`src/rtl/cofre_controle.sv`:
```
// Purpose: sequential front end of the safe; captures password/attempt, tracks open state, enforces lockout.
// Latency: button edge -> register/state update at the closing clock edge; match result sampled in the single AVALIA cycle.
// Backpressure: none; button events that the current state does not consume are dropped, never queued.
module cofre_controle #(
    parameter int MAX_TENTATIVAS  = 3,
    parameter int BLOQUEIO_CICLOS = 50000000
) (
    input  logic       clk,
    input  logic       reset,
    input  logic [3:0] entrada,
    input  logic       btn_gravar,
    input  logic       btn_confirmar,
    input  logic       acerto,
    output logic [3:0] senha,
    output logic [3:0] tentativa,
    output logic       valida,
    output logic       cofre_aberto,
    output logic       bloqueado,
    output logic [3:0] erros,
    output logic       programado
);

    localparam int TW = $clog2(BLOQUEIO_CICLOS + 1);

    localparam logic [2:0] S_PROGRAMAR = 3'd0;
    localparam logic [2:0] S_ESPERA    = 3'd1;
    localparam logic [2:0] S_AVALIA    = 3'd2;
    localparam logic [2:0] S_ABERTO    = 3'd3;
    localparam logic [2:0] S_BLOQUEADO = 3'd4;

    localparam logic [3:0]    MAX_V   = 4'(MAX_TENTATIVAS);
    localparam logic [TW-1:0] BLOQ_V  = TW'(BLOQUEIO_CICLOS);
    localparam logic [TW-1:0] TIMER_1 = TW'(1);

    logic [2:0]    estado_q,     estado_d;
    logic [3:0]    senha_q,      senha_d;
    logic [3:0]    tentativa_q,  tentativa_d;
    logic [3:0]    erros_q,      erros_d;
    logic          programado_q, programado_d;
    logic [TW-1:0] timer_q,      timer_d;
    logic          gravar_ant_q, gravar_ant_d;
    logic          confirmar_ant_q, confirmar_ant_d;

    logic          ev_gravar;
    logic          ev_confirmar;
    logic [3:0]    erros_inc;

    // Rising-edge detect against the previous-cycle button sample.
    always_comb begin
        gravar_ant_d    = btn_gravar;
        confirmar_ant_d = btn_confirmar;
        ev_gravar       = btn_gravar    & ~gravar_ant_q;
        ev_confirmar    = btn_confirmar & ~confirmar_ant_q;
        erros_inc       = erros_q + 4'd1;
    end

    // Next-state and datapath updates; unconsumed events simply fall through.
    always_comb begin
        estado_d     = estado_q;
        senha_d      = senha_q;
        tentativa_d  = tentativa_q;
        erros_d      = erros_q;
        programado_d = programado_q;
        timer_d      = timer_q;

        case (estado_q)
            S_PROGRAMAR: begin
                if (ev_gravar) begin
                    senha_d      = entrada;
                    programado_d = 1'b1;
                    estado_d     = S_ESPERA;
                end
            end
            S_ESPERA: begin
                if (ev_confirmar) begin
                    tentativa_d = entrada;
                    estado_d    = S_AVALIA;
                end
            end
            S_AVALIA: begin
                if (acerto) begin
                    erros_d  = 4'd0;
                    estado_d = S_ABERTO;
                end else if (erros_inc >= MAX_V) begin
                    erros_d  = erros_inc;
                    timer_d  = BLOQ_V;
                    estado_d = S_BLOQUEADO;
                end else begin
                    erros_d  = erros_inc;
                    estado_d = S_ESPERA;
                end
            end
            S_ABERTO: begin
                // A simultaneous press favours re-programming; the close request is dropped.
                if (ev_gravar) begin
                    senha_d = entrada;
                end else if (ev_confirmar) begin
                    estado_d = S_ESPERA;
                end
            end
            S_BLOQUEADO: begin
                // Timer at 1 (or a stray 0) ends the lockout so it lasts exactly BLOQUEIO_CICLOS cycles.
                if (timer_q <= TIMER_1) begin
                    erros_d  = 4'd0;
                    timer_d  = '0;
                    estado_d = S_ESPERA;
                end else begin
                    timer_d = timer_q - TIMER_1;
                end
            end
            default: begin
                estado_d = S_PROGRAMAR;
            end
        endcase
    end

    // State registers; edge registers reset high so a held button yields no event after reset.
    always_ff @(posedge clk) begin
        if (reset) begin
            estado_q        <= S_PROGRAMAR;
            senha_q         <= 4'd0;
            tentativa_q     <= 4'd0;
            erros_q         <= 4'd0;
            programado_q    <= 1'b0;
            timer_q         <= '0;
            gravar_ant_q    <= 1'b1;
            confirmar_ant_q <= 1'b1;
        end else begin
            estado_q        <= estado_d;
            senha_q         <= senha_d;
            tentativa_q     <= tentativa_d;
            erros_q         <= erros_d;
            programado_q    <= programado_d;
            timer_q         <= timer_d;
            gravar_ant_q    <= gravar_ant_d;
            confirmar_ant_q <= confirmar_ant_d;
        end
    end

    assign senha        = senha_q;
    assign tentativa    = tentativa_q;
    assign erros        = erros_q;
    assign programado   = programado_q;
    assign valida       = (estado_q == S_AVALIA);
    assign cofre_aberto = (estado_q == S_ABERTO);
    assign bloqueado    = (estado_q == S_BLOQUEADO);

endmodule

```
`config.mk`:
```
export PLATFORM = ihp-sg13g2
export DESIGN_NAME = cofre_controle
export DESIGN_NICKNAME = d
export VERILOG_FILES = /design/src/rtl/cofre_controle.sv
export SDC_FILE = /design/constraint.sdc
export NUM_CORES = 1
export LEC_CHECK = 0
export BUFFER_PORTS_ARGS = -buffer_cell sg13g2_buf_2
export CAP_MARGIN = 20
export CORE_MARGIN = 22
export CORE_UTILIZATION = 55
export CTS_CLUSTER_DIAMETER = 40
export CTS_CLUSTER_SIZE = 4
export DETAILED_ROUTE_END_ITERATION = 10
export PLACE_DENSITY = 0.77
export SETUP_SLACK_MARGIN = 0.5
export SYNTH_ARGS = -nofsm -noshare
export SYNTH_HDL_FRONTEND = slang
export SYNTH_SLANG_ARGS = --single-unit
```
`constraint.sdc`:
```
create_clock -name clk -period 1.7 [get_ports clk]
set_clock_uncertainty 0.2 [all_clocks]
set_input_delay 0.17 -clock clk [delete_from_list [all_inputs] [get_ports clk]]
set_output_delay 0.17 -clock clk [all_outputs]
set_load 0.02 [all_outputs]
```
==> flow_metrics.env, run 1 <==
export IMPL_status="finished, final reports clean"
export IMPL_finalHoldViolCount=0
export IMPL_grt_ovfl_total=0
export IMPL_io_buffers=24
export IMPL_cp_start_kind="flop"
export IMPL_drive_gt1_share_pct=32.0
export IMPL_intPower_mw=1.66
export IMPL_clk_pin_slew_ns=0.05
export IMPL_combPwrFrac_pct=4.5
export IMPL_drv_cap=0
export IMPL_antenna_found_initial=0
export IMPL_synth_cell_types=35
export IMPL_wirelength_mm=9.35
export IMPL_cts_sinks=44
export IMPL_grt_max_degree=9
export IMPL_pwr_share_seq_pct=72.2
export IMPL_dp_hpwl_mm=5.47
export IMPL_fin_crit_sh_pct=95.8
export IMPL_min_path_type="in -> reg"
export IMPL_area_growth_syn_to_layout_pct=40.9
export IMPL_relSlewSlack_pct=91.8
export IMPL_vias=2455
export IMPL_ys_seq_area_share_pct=50.6
export IMPL_worstPathArrival_ns=1.54
export IMPL_nNetsFinal=427
export IMPL_power_switching_uw=290
export IMPL_ant_nets=0
export IMPL_cp_cell_sequence="nor4_2, buf_1, nand3_1, or4_1, buf_4, nor3_2, or3_1, o21ai_1"
export IMPL_period_minus_slack_ns=1.63
export IMPL_first_pass_iters=4
export IMPL_num_rows=23
export IMPL_taps=0
export IMPL_pwr_share_clk_pct=23.3
export IMPL_die_w_um=132
export IMPL_dieHeight_um=132
export IMPL_cts_max_level=3
export IMPL_finalSetupTns_ns=0
export IMPL_ir_drop_mv=2.33
export IMPL_critical_path_max_stage_delay_ns=0.30
export IMPL_initialDrtViolationCount=132
export IMPL_worst_pin_slew_ns=0.206
export IMPL_cp_required_ns=1.61
export IMPL_netlist_area_mm2=0.00426
export IMPL_initial_core_util_pct=55.8
export IMPL_clock_root_buffer="buf_4"
export IMPL_place_congestion=0.509
export IMPL_final_common_cell="buf_1"
export IMPL_synth_seq_cells=44
export IMPL_cp_max_fo=3
export IMPL_ys_flop_type="dfrbpq_1"
export IMPL_dieArea_mm2=0.0174
export IMPL_core_mm2=0.00764
export IMPL_vias_per_cell=5.82
export IMPL_drv_fanout=0
export IMPL_setup_viol_count_final=0
export IMPL_crit_type="reg -> reg"
export IMPL_most_common_layout_cells="buf_1 (60), tiehi (44), buf_2 (35)"
export IMPL_powerDensity_mw_per_mm2=325
export IMPL_avgSynthCellArea_um2=16.3
export IMPL_timing_fmax_mhz=614
export IMPL_grt_setup_unrepaired="yes"
export IMPL_cts_tree="done"
export IMPL_holdWs_ns=0.0608
export IMPL_clockBufferDepth=2
export IMPL_slew_viol_final=0
export IMPL_crit_path_top_delay_cell="or4_1"
export IMPL_numCtsBuffers=9
export IMPL_switching_share_pct=14.9
export IMPL_grt_pass1_vias=2252
export IMPL_grt_first_pass_wirelength_mm=13.6
export IMPL_synth_warnings=1
export IMPL_reg2reg_depth=8
export IMPL_grt_use_total_pct=6.87
export IMPL_clk_latency_ns=0.24
export IMPL_leakage_nw=146
export IMPL_post_route_drc_count=0
export IMPL_pin_count=25
export IMPL_wire_per_inst_um=22.2
export IMPL_cp_end_kind="flop"
export IMPL_hold_depth=5
export IMPL_netlist_instances=262
export IMPL_reg2reg_slack_ns=0.07
export IMPL_n_antenna_cell=0
## power groups by stage
stage / sequential [mW] / combinational (mW) / clock (mW)
5_1_grt: 1.41 / 0.0963 / 0.513
4_1_cts: 1.41 / 0.0734 / 0.471
2_1_floorplan: 1.43 / 0.0386 / 0
3_5_place_dp: 1.43 / 0.0572 / 0
3_3_place_gp: 1.43 / 0.0567 / 0
6_report: 1.41 / 0.0881 / 0.455
## critical path, delay by kind of cell (launching register included)
| kind | cells | cell delay [ns] |
|---|---|---|
| flops | 1 | 0.19 |
| buf+inv | 2 | 0.24 |
| compound gates | 1 | 0.04 |
| simple gates | 5 | 0.82 |
## cell usage after synthesis, types with 2 or more instances
library cell	n	area, um^2
xor2_1	4	58.1
and2_1	3	27.2
buf_1	5	36.3
nor4_1	4	43.5
nor3_1	11	99.8
nor3_2	2	32.7
o21ai_1	15	136
a221oi_1	3	43.5
and3_1	3	38.1
xnor2_1	6	87.1
nor2b_1	5	45.4
nor2_1	36	261
or2_1	10	90.7
inv_1	9	49.0
dfrbpq_1	44	2160
a21o_1	4	50.8
a21oi_1	29	263
nand4_1	3	32.7
nand3b_1	2	25.4
buf_4	3	43.5
nand2_1	20	145
nand3_1	7	63.5
or3_2	2	29.0
nand2b_1	17	154
nor4_2	5	109
## metal layers
metal,track usage (%),wire length (um)
Metal2,18.6,5050
Metal3,9.87,3540
Metal4,0.108,761
Metal5,0,0
## cell families after synthesis
group                     share of synthesized area (%)
buffers and inverters                              3.79
other                                             0.170
muxes                                             0.426
xor gates and xnor gates                           3.41
AOI/OAI and AO/OA                                  12.5
DFF                                                50.6
and+or+nand+nor                                    29.1
## what timing repair did
| action | CTS | global route |
|---|---|---|
| resized for setup | 34 | 35 |
| endpoints found under the setup margin | 34 | 41 |
| hold endpoints to repair | 12 | 0 |
| pin swaps | 22 | 25 |
| hold buffers | 8 | 0 |
| setup buffers | 39 | 20 |
## sequential cells by signal, summed over array words and instances, names as in the netlist
signal / flops
estado_q: 3
confirmar_ant_q: 1
gravar_ant_q: 1
timer_q: 26
erros: 4
tentativa: 4
programado: 1
senha: 4
## layout make-up
type                       instances  area [um^2]
inverter                           9         61.7
timing repair buffer             112         1110
tie                               44          319
clock buffer                      11          145
fill                             306         1630
sequential                        44         2190
multi-input combinational        198         2160
clock inverter                     4         21.8
## metrics by stage
stage	utilization (%)	power, mW	area, um^2	std cells	setup WS, ns
after CTS	74.4	1.95	5680	402	0.234
after global routing	78.6	2.01	6000	422	0.0238
final	78.6	1.95	6000	422	0.0709
after floorplan	-	1.47	4680	305	0.292
after detailed placement	64.6	1.48	4930	340	0.135
after global placement	64.6	1.48	4930	340	0.168
## final timing paths
kind,from,endpoint
worst min-delay path,btn_gravar,programado$_SDFFE_PP0P_
worst max register to register,timer_q[9]$_SDFFE_PP0P_,timer_q[22]$_SDFFE_PP0P_
worst max-delay path,timer_q[9]$_SDFFE_PP0P_,timer_q[22]$_SDFFE_PP0P_
worst min register to register,programado$_SDFFE_PP0P_,programado$_SDFFE_PP0P_
(Power assumes the default switching activity.)
==> run 2, diff against run 1 <==
Settings changed: CELL_PAD_IN_SITES_DETAIL_PLACEMENT set to 2, CELL_PAD_IN_SITES_GLOBAL_PLACEMENT set to 2, CORE_UTILIZATION 55 to 39, PLACE_DENSITY 0.77 to not set, PLACE_DENSITY_LB_ADDON set to 0.1.
==> flow_metrics.env, run 2 (synthesis gave the netlist of run 1 again) <==
export IMPL_drive_gt1_share_pct=34.6
export IMPL_crit_path_end="timer_q[25]$_SDFFE_PP0P_"
export IMPL_grt_max_degree=9
export IMPL_cts_sinks=44
export IMPL_critPathLaunch="timer_q[13]$_SDFFE_PP0P_"
export IMPL_period_minus_slack_ns=1.65
export IMPL_drv_cap=0
export IMPL_io_buffers=24
export IMPL_grt_setup_unrepaired="yes"
export IMPL_critical_path_max_stage_delay_ns=0.23
export IMPL_crit_type="reg -> reg"
export IMPL_n_fill_cell=647
export IMPL_largest_reg_flops=26
export IMPL_numCtsBuffers=9
export IMPL_vias=2687
export IMPL_cp_max_fo=5
export IMPL_cp_start_kind="flop"
export IMPL_dp_hpwl_mm=7.08
export IMPL_holdWs_ns=0.0661
export IMPL_grt_pass1_vias=2498
export IMPL_timing_fmax_mhz=604
export IMPL_cp_required_ns=1.62
export IMPL_wire_per_inst_um=33.4
export IMPL_initial_core_util_pct=40.1
export IMPL_taps=0
export IMPL_drv_fanout=0
export IMPL_relSlewSlack_pct=90.9
export IMPL_final_core_util_pct=58.6
export IMPL_leakage_nw=310
export IMPL_cp_num_cells=7
export IMPL_cp_cell_sequence="nor4_2, buf_1, nand2_2, nor3_2, nand3_1, o21ai_1, a21oi_1"
export IMPL_vias_per_cell=6.16
export IMPL_first_pass_iters=4
export IMPL_core_mm2=0.0106
export IMPL_slew_viol_final=0
export IMPL_top_register="timer_q"
export IMPL_cp_end_kind="flop"
export IMPL_critical_path_top_delay_family="simple AND/OR/NAND/NOR gates"
export IMPL_num_rows=27
export IMPL_die_w_um=149
export IMPL_antenna_found_initial=0
export IMPL_initialDrtViolationCount=201
export IMPL_min_path_type="in -> reg"
export IMPL_finalHoldViolCount=0
export IMPL_wirelength_mm=14.6
export IMPL_place_ws_ns=0.0952
export IMPL_fin_crit_sh_pct=97.3
export IMPL_clockBufferDepth=2
export IMPL_post_route_drc_count=0
export IMPL_pin_count=25
export IMPL_most_common_layout_cells="buf_1 (71), tiehi (44), buf_2 (36)"
export IMPL_r2r_end="timer_q[25]$_SDFFE_PP0P_"
export IMPL_cts_tree="done"
export IMPL_final_common_cell="buf_1"
export IMPL_worst_path_buf_inv=1
export IMPL_n_antenna_cell=0
export IMPL_nNetsFinal=440
export IMPL_status="finished, final reports clean"
export IMPL_reg2reg_depth=7
export IMPL_ir_drop_mv=4.24
export IMPL_crit_path_top_delay_cell="dfrbpq_2"
export IMPL_reg2reg_slack_ns=0.05
export IMPL_powerDensity_mw_per_mm2=322
export IMPL_worstPathArrival_ns=1.57
export IMPL_setup_viol_count_final=0
export IMPL_dieHeight_um=149
export IMPL_totalPowerFinal_mw=2.01
export IMPL_cts_max_level=3
export IMPL_finalSetupTns_ns=0
export IMPL_place_congestion=0.477
export IMPL_setup_ws_ns=0.0453
export IMPL_ant_nets=0
export IMPL_clock_root_buffer="buf_4"
export IMPL_worst_pin_slew_ns=0.229
export IMPL_clk_latency_ns=0.25
export IMPL_clk_pin_slew_ns=0.06
export IMPL_area_growth_syn_to_layout_pct=46.3
export IMPL_grt_first_pass_wirelength_mm=17.4
export IMPL_grt_use_total_pct=7.26
export IMPL_dieArea_mm2=0.0221
export IMPL_r2r_start="timer_q[13]$_SDFFE_PP0P_"
export IMPL_hold_depth=3
export IMPL_grt_ovfl_total=0
run 2: cell count changes in the layout (fill, tap and decap cells not counted), sizes merged:
cell  change
buf      +14
run 2: worst min path at each step:
stage                                        from                  endpoint  slack [ns]
after floorplan                        entrada[0]     senha[0]$_SDFFE_PP0P_        0.08
after global placement    programado$_SDFFE_PP0P_   programado$_SDFFE_PP0P_        0.08
after detailed placement  programado$_SDFFE_PP0P_   programado$_SDFFE_PP0P_        0.09
after CTS                                   reset  timer_q[13]$_SDFFE_PP0P_        0.03
after global routing                        reset     senha[3]$_SDFFE_PP0P_        0.06
final                                       reset     senha[3]$_SDFFE_PP0P_        0.07
run 2: metrics by stage:
| stage | std cells | area, um^2 |
|---|---|---|
| 6_report | 436 | 6230 |
| 5_1_grt | 436 | 6230 |
| 4_1_cts | 411 | 5840 |
| 3_5_place_dp | 342 | 4960 |
| 3_3_place_gp | 342 | 4960 |
| 2_1_floorplan | 305 | 4680 |
run 2: worst register-to-register path, delay by kind of cell (launching register included):
kind	cells	stage delay (ns)
AO/OA/AOI/OAI	2	0.30
flip-flops	1	0.23
AND/OR/NAND/NOR	4	0.66
buffers and inverters	1	0.14
run 2: report_power, final:
| group | total, mW | switching (mW) | internal, mW |
|---|---|---|---|
| sequential | 1.41 | 0.00319 | 1.40 |
| combinational | 0.0967 | 0.0545 | 0.0421 |
| clock | 0.505 | 0.282 | 0.222 |
run 2: repair_timing:
item	4_1_cts	5_1_grt
gates resized for setup	42	42
pin swaps	33	34
endpoints found under the hold margin	12	0
setup buffers	45	25
hold buffers	8	0
endpoints found under the setup margin	38	42
cloned	0	0
run 2: metal layers:
metal   global-route usage (%)  part of all wire [%]  wire, um
Metal2                    20.2                    57      8290
Metal3                    10.2                    39      5730
Metal4                       0                   3.6       530
Metal5                       0                  0.11        16
run 2: final cells by class:
type	count	area (um^2)	share of cell area, %
Multi-Input combinational cell	198	2220	35.5
Sequential cell	44	2190	35.1
Timing Repair Buffer	125	1270	20.4
Tie cell	44	319	5.12
Clock buffer	12	152	2.45
Inverter	9	63.5	1.02
Clock inverter	4	21.8	0.349
